## src/rtl/fib_fact_unit.sv

```systemverilog
// fib_fact_unit: iterative Fibonacci / factorial engine under a level-based
// request handshake. One ITER edge per step, so a start with operand n
// completes in n edges. result/ovf report the low 16 bits of the true value
// and whether the true value exceeded 16 bits.
module fib_fact_unit (
  input  logic        clk,
  input  logic        rst,
  input  logic        FIB,
  input  logic        FACT,
  input  logic [7:0]  operand,
  output logic [15:0] result,
  output logic        FIB_END,
  output logic        FACT_END,
  output logic        busy,
  output logic        ovf
);

  typedef enum logic [1:0] {
    S_IDLE = 2'd0,
    S_ITER = 2'd1,
    S_DONE = 2'd2
  } state_t;

  typedef enum logic {
    OP_FIB  = 1'b0,
    OP_FACT = 1'b1
  } op_t;

  state_t      r_state;
  state_t      w_state_nxt;
  op_t         r_op;
  op_t         w_op_nxt;
  logic [7:0]  r_cnt;
  logic [7:0]  w_cnt_nxt;
  // Bits [15:0] hold the value modulo 2^16. Bit 16 is a sticky flag meaning
  // "the true value no longer fits in 16 bits"; the modular low part keeps
  // the right residue because + and * commute with truncation.
  logic [16:0] r_a;
  logic [16:0] r_b;
  logic [16:0] w_a_nxt;
  logic [16:0] w_b_nxt;
  logic [15:0] r_result;
  logic        r_ovf;

  logic        w_req_lat;
  logic        w_start;
  logic        w_enter_done;
  logic [16:0] w_fib_sum;
  logic [23:0] w_fact_prod;

  // Request line that owns the current operation; the other one is ignored.
  assign w_req_lat = (r_op == OP_FIB) ? FIB : FACT;
  assign w_start   = FIB | FACT;

  assign w_fib_sum   = {1'b0, r_a[15:0]} + {1'b0, r_b[15:0]};
  assign w_fact_prod = {8'd0, r_a[15:0]} * {16'd0, r_cnt};

  // Next-state logic: start from IDLE, count down in ITER, hold in DONE
  // until the owning request drops; a drop during ITER aborts silently.
  always_comb begin
    w_state_nxt = r_state;
    case (r_state)
      S_IDLE: begin
        if (w_start) w_state_nxt = (operand == 8'd0) ? S_DONE : S_ITER;
      end
      S_ITER: begin
        if (!w_req_lat)          w_state_nxt = S_IDLE;
        else if (r_cnt == 8'd1)  w_state_nxt = S_DONE;
      end
      S_DONE: begin
        if (!w_req_lat) w_state_nxt = S_IDLE;
      end
      default: w_state_nxt = S_IDLE;
    endcase
  end

  // Datapath next values: initial load on start, one recurrence step per
  // ITER edge while the request is still held.
  always_comb begin
    w_op_nxt  = r_op;
    w_cnt_nxt = r_cnt;
    w_a_nxt   = r_a;
    w_b_nxt   = r_b;
    case (r_state)
      S_IDLE: begin
        if (w_start) begin
          w_cnt_nxt = operand;
          if (FIB) begin
            // FIB wins when both requests are high.
            w_op_nxt = OP_FIB;
            w_a_nxt  = 17'd0;
            w_b_nxt  = 17'd1;
          end else begin
            w_op_nxt = OP_FACT;
            w_a_nxt  = 17'd1;
          end
        end
      end
      S_ITER: begin
        if (w_req_lat) begin
          w_cnt_nxt = r_cnt - 8'd1;
          if (r_op == OP_FIB) begin
            w_a_nxt = r_b;
            w_b_nxt = {w_fib_sum[16] | r_a[16] | r_b[16], w_fib_sum[15:0]};
          end else begin
            w_a_nxt = {r_a[16] | (|w_fact_prod[23:16]), w_fact_prod[15:0]};
          end
        end
      end
      default: ;
    endcase
  end

  assign w_enter_done = (r_state != S_DONE) && (w_state_nxt == S_DONE);

  // State register.
  always_ff @(posedge clk or negedge rst) begin
    if (!rst) r_state <= S_IDLE;
    else      r_state <= w_state_nxt;
  end

  // Working registers: op, counter and the two recurrence terms.
  always_ff @(posedge clk or negedge rst) begin
    if (!rst) begin
      r_op  <= OP_FIB;
      r_cnt <= 8'd0;
      r_a   <= 17'd0;
      r_b   <= 17'd0;
    end else begin
      r_op  <= w_op_nxt;
      r_cnt <= w_cnt_nxt;
      r_a   <= w_a_nxt;
      r_b   <= w_b_nxt;
    end
  end

  // Visible result/ovf only move on entry to DONE, so an aborted run leaves
  // the previous answer in place.
  always_ff @(posedge clk or negedge rst) begin
    if (!rst) begin
      r_result <= 16'h0000;
      r_ovf    <= 1'b0;
    end else if (w_enter_done) begin
      r_result <= w_a_nxt[15:0];
      r_ovf    <= w_a_nxt[16];
    end
  end

  assign result   = r_result;
  assign ovf      = r_ovf;
  assign busy     = (r_state == S_ITER);
  assign FIB_END  = (r_state == S_DONE) && (r_op == OP_FIB);
  assign FACT_END = (r_state == S_DONE) && (r_op == OP_FACT);

endmodule

```

## config.mk

```make
export PLATFORM = ihp-sg13g2
export DESIGN_NAME = fib_fact_unit
export DESIGN_NICKNAME = d
export VERILOG_FILES = /design/src/rtl/fib_fact_unit.sv
export SDC_FILE = /design/constraint.sdc
export NUM_CORES = 1
export LEC_CHECK = 0
export BUFFER_PORTS_ARGS = -buffer_cell sg13g2_buf_2
export CORE_UTILIZATION = 50
export DETAILED_ROUTE_END_ITERATION = 12
export PLACE_DENSITY = 0.66
export SLEW_MARGIN = 20
export SYNTH_ARGS = -nofsm -noshare
export SYNTH_HDL_FRONTEND = slang
export SYNTH_SLANG_ARGS = --single-unit
```

## constraint.sdc

```tcl
create_clock -name clk -period 6.9 [get_ports clk]
set_clock_uncertainty 0.2 [all_clocks]
set_input_delay 1.38 -clock clk [delete_from_list [all_inputs] [get_ports clk]]
set_output_delay 1.38 -clock clk [all_outputs]
set_load 0.02 [all_outputs]
```

# ---- Yosys cells after proc, flatten, opt, wreduce, memory -nomap -nowiden
# Cells that the tools add are included.
dict set report word_totals {
  regBits 62
  out_inout_bits 20
  wordCells 55
}
dict set report op_classes {
  n_mux 21
  n_mul 1
  n_bitwise 5
  n_eq_ne 9
  add_sub_neg 2
  n_reduce_logical 10
}
# op count
set op_table {}
lappend op_table {{17-bit 2-to-1 mux} 7}
lappend op_table {{17-bit case mux with 2 select lines} 2}
lappend op_table {{16-bit by 8-bit multiplier with 24-bit output} 1}
lappend op_table {{16-bit by 16-bit adder with 17-bit output} 1}
lappend op_table {{8-bit 2-to-1 mux} 2}
lappend op_table {{8-bit case mux with 2 select lines} 1}
lappend op_table {{2-bit 2-to-1 mux} 5}
lappend op_table {{8-bit by 1-bit equality test with 1-bit output (second input constant)} 1}
lappend op_table {{8-bit zero test} 1}
lappend op_table {{2-bit != test (second input constant)} 4}
lappend op_table {{8-bit OR reduction} 1}
lappend op_table {{8-bit by 1-bit subtractor with 8-bit output (second input constant)} 1}
lappend op_table {{2-bit case mux with 3 select lines} 1}
lappend op_table {{5-bit AND reduction} 1}
lappend op_table {{2-bit equality test (second input constant)} 2}
lappend op_table {{1-bit bitwise OR} 4}
lappend op_table {{1-bit logical AND} 3}
lappend op_table {{1-bit 2-to-1 mux} 3}
lappend op_table {{3-bit AND reduction} 1}
lappend op_table {{2-bit by 1-bit equality test with 1-bit output (second input constant)} 1}
lappend op_table {{2-bit zero test} 1}
lappend op_table {{2-bit by 1-bit != test with 1-bit output (second input constant)} 1}
lappend op_table {{2-bit AND reduction} 1}
lappend op_table {{2-bit nonzero test} 1}
lappend op_table {{1-bit inverter} 1}

# ---- Longest topological paths before layout
# Gate-level depths: netlist of run 1.
dict set report depth {
  ltp_word 6
  ltp_mapped 27
  depth_no_buf 21
}

# ---- Worst setup path before layout of run 1
# OpenSTA, ideal clock, no wires.
dict set report synth_path {
  path_type {reg2reg}
  from {register r_cnt[4]}
  to {register r_ovf, in the netlist ovf}
  path_stages_with_launch 27
  setup_slack_ns 3.459
  synth_period_minus_slack_ns 3.441
  arrival_time_ns 3.113
  setup_time_ns 0.128
  path_cell_list {dfrbpq_1 > buf_16 > nand2_1 > xor2_1 > mux2_1 > buf_1 > a21o_1 > and2_1 > xnor2_1 > a21o_2 > a21o_1 > and2_1 > a21o_1 > a21o_1 > buf_4 > a221oi_1 > a22oi_1 > o21ai_1 > buf_4 > or3_1 > nand4_1 > buf_4 > nand2_2 > nand4_1 > a221oi_1 > o21ai_1 > o21ai_1}
}
dict set report synth_via {
  elab_chain_len 6
  elab_cells_between_ends 12
  classes_between {mul (1); eq/ne (2); mux (6); bitwise (1); reduce/logical (2)}
}
# item line
set synth_rtl {}
lappend synth_rtl {{start: declaration} 33} ;# logic [7:0] r_cnt;
lappend synth_rtl {{start signal: assignment} 131} ;# r_cnt <= w_cnt_nxt;
lappend synth_rtl {{16-bit by 8-bit multiplier with 24-bit output or 8-bit by 1-bit equality test with 1-bit output (tied branches)} {56, 68}}
lappend synth_rtl {{8-bit OR reduction or 2-bit 2-to-1 mux (tied branches)} {106, 68}}
lappend synth_rtl {{1-bit bitwise OR or 2-bit 2-to-1 mux (tied branches)} {106, 67}}
lappend synth_rtl {{17-bit 2-to-1 mux or 2-bit case mux with 3 select lines (tied branches)} {102, 62}}
lappend synth_rtl {{17-bit 2-to-1 mux or 2-bit equality test (tied branches)} {100, 114}}
lappend synth_rtl {{17-bit case mux with 2 select lines or 1-bit logical AND (tied branches)} {84, 114}}
lappend synth_rtl {{end signal: assignment} 145} ;# r_ovf <= w_a_nxt[16];
lappend synth_rtl {{end: declaration} 43} ;# logic r_ovf;
# Several ways; a longest one is shown, not always the timed one.
# A chain may end at the register's enable or synchronous reset.

# ---- Final worst setup path of run 1
dict set report layout_path {
  from {register r_cnt[4]}
  to {register r_a[16]}
}
dict set report layout_via {
  elab_chain_len 6
}
# item line
set layout_rtl {}
lappend layout_rtl {{16-bit by 8-bit multiplier with 24-bit output} 56} ;# assign w_fact_prod = {8'd0, r_a[15:0]} * {16'd0, r_cnt};
lappend layout_rtl {{8-bit OR reduction} 106} ;# w_a_nxt = {r_a[16] | (|w_fact_prod[23:16]), w_fact_prod[15:0]};
lappend layout_rtl {{1-bit bitwise OR} 106}
lappend layout_rtl {{17-bit 2-to-1 mux} 102} ;# if (r_op == OP_FIB) begin
lappend layout_rtl {{17-bit 2-to-1 mux} 100} ;# if (w_req_lat) begin
lappend layout_rtl {{17-bit case mux with 2 select lines} 84} ;# case (r_state)
lappend layout_rtl {{net w_a_nxt[16]} 40} ;# logic [16:0] w_a_nxt;
lappend layout_rtl {{end signal: assignment} 132} ;# r_a <= w_a_nxt;
lappend layout_rtl {{end: declaration} 38} ;# logic [16:0] r_a;
# The timed path passes the listed nets, and every way through them passes these cells.

==> impl_metrics.ini, run 1 <==
[run_status]
status = finished, violations left
failed_checks = max-fanout violations

[hold_path]
hold_depth = 2
min_path_type = flip-flop to flip-flop
hold_start = result[13]$_DFFE_PN0P_
min_to = result[13]$_DFFE_PN0P_

[clock_network]
cts.clk_slew.worst_paths_ps = 30
post_cts_resized = 0
cts_buffers = 17
cts_setup_buffers = 0
clock-sinks = 62
cts_buffer_depth = 2
cts_tree = done
root_buffer = buf_8
clock_latency_ps = 290
cts_htree_levels = 4
hold_buffers = 0

[sta]
worst_slew_pin_slew_ps = 374
fanout_violations = 1
rsz0062_at_grt = false
setup_tns_ps = 0
hold_viol = 0
period_share = 0.653
fin_crit_ps = 4510
report.final.slew_viol_count = 0
max_clock_freq_ghz = 0.222
setup_ws_ps = 2390
max_slew_margin = 0.851
setup_viol = 0

[detailed_routing]
drt_iter0_drc = 652
wl_um = 31000
wl_metal2_um = 16000
vias = 8697
drtPass1Iterations = 7
routedWlPerCell_um = 22.4
wl_metal3_um = 13600
drcViolationCount = 0
via_per_inst = 6.29
metal4_length_um = 1320
drtAntennaViolNets = 0

[grt]
grt_max_degree = 17
grt_usage = 0.0925
grt_antenna_before_repair = 0
grt_pass1_wl_um = 50600
grt_overflow_total = 0
grt_pass1_vias = 8476

[layout]
nFillCells = 1898
area_growth_pct = 3.62
diodes = 0
drive_gt1_frac = 0.0412
design_area_sq_um = 16400
nNetsFinal = 1394

[power_and_ir_drop]
pwr-share-clk = 0.170
p_leak_uw = 0.964
comb_power_share = 0.567
netSwitchingFraction = 0.438
ir_worst_vdd_mv = 9.30
p_switching_uw = 1250
power_uw = 2860
internal_power_uw = 1610
p_per_area_nw_per_um2 = 174
p_seq_frac = 0.263

[floorplanning]
coreArea_sq_um = 30900
ios = 32
die_w_um = 213
dieHeight_um = 213
start_util = 0.513
tap_cells = 0
num_rows = 46
die_area_sq_um = 45300

[synthesis]
yosys_warnings = 1
avgSynthCellArea_sq_um = 11.8
synth_xor_area_frac = 0.185
synthesis.nets = 1353
synth_top_area_frac = 0.192
synth.distinct_cells = 33
netlist_area_sq_um = 15800
ys.flop_type = dfrbpq_1
synth.top_cells.by_area = dfrbpq_1 19%, xnor2_1 13%, nand2_1 11%, o21ai_1 8.9%, xor2_1 5.7%
synth_comb_area_leader = simple AND/OR/NAND/NOR gates
synthSimpleGateAreaFrac = 0.311
ys_seq_area_frac = 0.192
yosys.area.top_type = dfrbpq_1
muxShareOfSynthArea = 0.0309
ys_ff_latch = 62
synth-compound-area-share = 0.195
synthCells = 1341

[critical_path]
end_kind = flip-flop
cpLargestDelayFamily = compound AO/OA/AOI/OAI gates
crit_top_cell = buf_1
critical-path-max-stage-delay_ps = 300
timing.critical_path.buf_inv = 4
path_class = flip-flop to flip-flop
cp.arrival_ps = 4470
reg2reg_from = r_cnt[4]$_DFFE_PN0P_
startpoint_type = flip-flop
path_max_fanout = 8
reg2reg_to = r_a[16]$_DFF_PN0_
r2r_cells = 25
reg2reg_slack_ps = 2390
crit_slowest_cell = dfrbpq_1
crit_required_ps = 6870

[placed_design]
dpl_worst_slack_ps = 2440
gp_congestion = 0.479
postPlaceCellArea_sq_um = 15600
dp_hpwl_um = 25200
numPortBuffers = 31

[run]
maxCapViolations = 0
==> synthesized netlist by cell type (all sizes together) (15+ instances only) <==
cell type and n:
nand2b 29, o21ai 155, a21oi 83, a22oi 34, xnor2 140, nand4 15, and2 47, nor2 86
xor2 62, mux2 27, or2 36, nor3 22, buf 101, dfrbpq 62, nand2 254, inv 42
a21o 33, nand3 41, nor2b 33
==> worst min-delay path, stage by stage, from the launching register on <==
cell,delay (ps)
dfrbpq_1,170
nand2_1,40
o21ai_1,50
==> kinds of logic (layout without fill, tap and decap cells) <==
logic type	after synthesis	count (layout)
AOI/OAI and AO/OA	314	314
xor gates and xnor gates	202	202
buffers and inverters	143	184
DFF	62	62
muxes	27	27
and+or+nand+nor	593	593
==> cell type report <==
cell class,instances,area (sq um),area share
Clock buffer,17,749,0.0457
Clock inverter,2,10.9,0.000664
Inverter,42,229,0.0139
Multi-Input combinational cell,1136,11400,0.697
Sequential cell,62,3040,0.185
Timing Repair Buffer,123,949,0.0578
==> metal layers <==
| metal | vias up | global-route usage | share of wire |
|---|---|---|---|
| Metal1 | 4576 | - | - |
| Metal2 | 3876 | 0.228 | 0.52 |
| Metal3 | 235 | 0.148 | 0.44 |
| Metal4 | 10 | 0.00175 | 0.042 |
| Metal5 | - | 0 | 0.0021 |
==> worst max path at each step <==
stage	from	endpoint	slack [ps]	cells past startpoint
after floorplan	r_cnt[4]$_DFFE_PN0P_	ovf$_DFFE_PN0P_	3460	26
after global placement	r_cnt[3]$_DFFE_PN0P_	ovf$_DFFE_PN0P_	2590	25
after detailed placement	r_a[0]$_DFF_PN0_	ovf$_DFFE_PN0P_	2440	24
after CTS	r_a[0]$_DFF_PN0_	r_a[16]$_DFF_PN0_	2390	24
after global routing	r_cnt[4]$_DFFE_PN0P_	ovf$_DFFE_PN0P_	2020	24
final	r_cnt[4]$_DFFE_PN0P_	r_a[16]$_DFF_PN0_	2390	25
==> power groups by stage <==
stage                     combinational [uW]  sequential [uW]  clock [uW]
after detailed placement                1610              756           0
final                                   1620              751         485
after CTS                               1620              751         487
after global placement                  1590              754           0
after global routing                    1810              767         503
after floorplan                         1390              689           0
==> flip-flops by register name, indices dropped and copies added, names as in the netlist <==
register / count
r_cnt: 8
r_state: 2
ovf: 1
r_op: 1
r_b: 17
r_a: 17
result: 16
==> per-stage QoR <==
step,instances,hold WS [ps],utilization
after floorplan,1341,71.3,-
after global placement,1363,87.1,0.507
after detailed placement,1363,83.1,0.507
after CTS,1382,98.9,0.531
after global routing,1382,123,0.531
final,1382,97.4,0.531
==> cell usage in the layout, fill, tap and decap left out, types with 32 or more instances in the layout <==
master    instances
nor2b_1          33
a22oi_1          34
a21oi_1          82
and2_1           47
or2_1            36
xor2_1           62
nor2_1           86
xnor2_1         140
nand2_1         247
o21ai_1         155
dfrbpq_1         62
a21o_1           32
buf_1            92
inv_1            44
nand3_1          41
No activity file was read; power rests on OpenSTA's default activity.
==> run 2, diff against run 1 <==
--- a/config.mk
+++ b/config.mk
@@ -8,7 +8,7 @@
 export BUFFER_PORTS_ARGS = -buffer_cell sg13g2_buf_2
 export CORE_UTILIZATION = 50
 export DETAILED_ROUTE_END_ITERATION = 12
-export PLACE_DENSITY = 0.66
+export PLACE_DENSITY = 0.69
 export SLEW_MARGIN = 20
 export SYNTH_ARGS = -nofsm -noshare
 export SYNTH_HDL_FRONTEND = slang
==> constraint.sdc (replaced) <==
create_clock -name clk -period 3.6 [get_ports clk]
set_clock_uncertainty 0.2 [all_clocks]
set_input_delay 0.72 -clock clk [delete_from_list [all_inputs] [get_ports clk]]
set_output_delay 0.72 -clock clk [all_outputs]
set_load 0.02 [all_outputs]
==> run 2 against run 1 <==
  * The flow still finishes with violations (max-fanout violations)
  * Hold slack got worse by 1.1 ps
  * Sequential power rose by 93%
  * Largest power group unchanged
  * Clock power rose by 91%
  * Sequential share of layout area fell by 1.9 points
  * Design area rose by 12%
  * Critical path type unchanged
  * Highest routed layer is now Metal4
  * Non-clock buffer count rose by 209
  * Final cell count rose by 15%
  * Die area did not move
  * Combinational power rose by 130%
==> impl_metrics.ini, run 2 (synthesized netlist as in run 1, its figures left out) <==
[run_status]
status = finished, violations left
failed_checks = max-fanout violations

[power_and_ir_drop]
ir_worst_vdd_mv = 9.47
p_leak_uw = 0.875
p_per_area_nw_per_um2 = 334

[floorplanning]
dieHeight_um = 213
coreArea_sq_um = 30900
num_rows = 46
die_area_sq_um = 45300
tap_cells = 0
ios = 32
die_w_um = 213
start_util = 0.513

[hold_path]
hold_depth = 2
min_path_type = flip-flop to flip-flop

[sta]
rsz0062_at_grt = true
period_share = 0.993
max_clock_freq_ghz = 0.280
holdWs_ps = 96.3
hold_viol = 0
worst_slew_pin_slew_ps = 439
setup_tns_ps = 0
report.final.slew_viol_count = 0
fin_crit_ps = 3580
fanout_violations = 1
setup_viol = 0
max_slew_margin = 0.825

[layout]
fin_cells = 1591
diodes = 0
design_area_sq_um = 18400
nFillCells = 1763
drive_gt1_frac = 0.0893
nNetsFinal = 1603
final_util = 0.597
final_cell_mix = 251 x buf_1, 239 x nand2_1, 155 x o21ai_1, 140 x xnor2_1, 83 x nor2_1
area_growth_pct = 16.4
layout_commonest_cell = buf_1

[grt]
grt_overflow_total = 0
grt_usage = 0.0968
grt_max_degree = 17
grt_pass1_vias = 8779
grt_antenna_before_repair = 0
grt_pass1_wl_um = 52900

[detailed_routing]
routedWlPerCell_um = 21.3
drtAntennaViolNets = 0
wl_um = 33800
via_per_inst = 5.94
drcViolationCount = 0
drtPass1Iterations = 7
drt_iter0_drc = 466
vias = 9454

[placed_design]
gp_congestion = 0.465
postPlaceCellArea_sq_um = 17200
numPortBuffers = 31
dpl.cell_count = 1537
dp_hpwl_um = 26900

[critical_path]
crit_required_ps = 3570
path_max_fanout = 6
cp.arrival_ps = 3550
r2r_cells = 25
startpoint_type = flip-flop
path_class = flip-flop to flip-flop
end_kind = flip-flop

[clock_network]
cts_buffers = 17
cts_htree_levels = 4
root_buffer = buf_8
cts.clk_slew.worst_paths_ps = 30
clock_latency_ps = 290
hold_buffers = 0
clock-sinks = 62
cts_buffer_depth = 2
cts_tree = done

[run]
maxCapViolations = 0
==> run 2: cell count changes in the layout (fill, tap and decap cells not counted), sizes merged <==
cell / delta
buf: +209
==> run 2: per-layer routing <==
| metal | global-route usage | up-vias | share of wire | wire length, um |
|---|---|---|---|---|
| Metal1 | - | 5001 | - | - |
| Metal2 | 0.244 | 4133 | 0.52 | 17700 |
| Metal3 | 0.151 | 320 | 0.43 | 14400 |
| Metal4 | 0.00214 | 0 | 0.049 | 1650 |
| Metal5 | 0 | - | 0 | 0 |
==> run 2: worst max-delay path: stages, from the launching register on <==
cell and delay (ps):
dfrbpq_2 210, buf_1 110, a22oi_1 80, o21ai_1 150
xnor2_1 140, nand3_1 120, nand2b_1 70, xor2_1 190
xor2_1 140, buf_1 100, a21oi_1 80, o21ai_1 90
a21o_1 140, a21o_1 140, a221oi_1 150, buf_2 120
a22oi_1 110, o21ai_1 170, buf_2 140, nand2_2 80
a21oi_2 90, mux2_1 120, a21oi_2 60, or4_1 210
o21ai_1 120, o21ai_1 80
==> run 2: path summary, 6_finish.rpt <==
| kind | slack, ps | from | endpoint |
|---|---|---|---|
| setup / recovery | 20 | r_cnt[3]$_DFFE_PN0P_ | ovf$_DFFE_PN0P_ |
| max in group asynchronous | 1860 | rst | result[5]$_DFFE_PN0P_ |
| setup reg to reg | 20 | r_cnt[3]$_DFFE_PN0P_ | ovf$_DFFE_PN0P_ |
| hold reg to reg | 100 | result[13]$_DFFE_PN0P_ | result[13]$_DFFE_PN0P_ |
| hold / removal | 100 | result[13]$_DFFE_PN0P_ | result[13]$_DFFE_PN0P_ |
| min in group asynchronous | 460 | rst | ovf$_DFFE_PN0P_ |
==> run 2: area by class of cell <==
cell class                 instances  area (sq um)  area share
timing repair buffer             332          2850       0.155
clock inverter                     2          10.9    0.000591
multi-input combinational       1136         11500       0.626
inverter                          42           229      0.0124
sequential                        62          3060       0.166
clock buffer                      17           749      0.0407
==> run 2: timing repair <==
action,CTS,global route
gates resized for setup,9,35
endpoints found under the setup margin,2,9
pin swaps,13,64
setup buffers,11,25
==> run 2: through the flow <==
stage	total power (uW)	worst slack, ps
floorplan	3980	159
global placement	4960	30.8
detailed placement	5030	-90.6
CTS	6020	-5.60
global route	6610	-289
finish	6170	23.6
==> run 2: power by group <==
part	total [uW]	switching, uW	internal [uW]
clock	926	261	665
sequential	1450	202	1250
combinational	3790	2150	1640
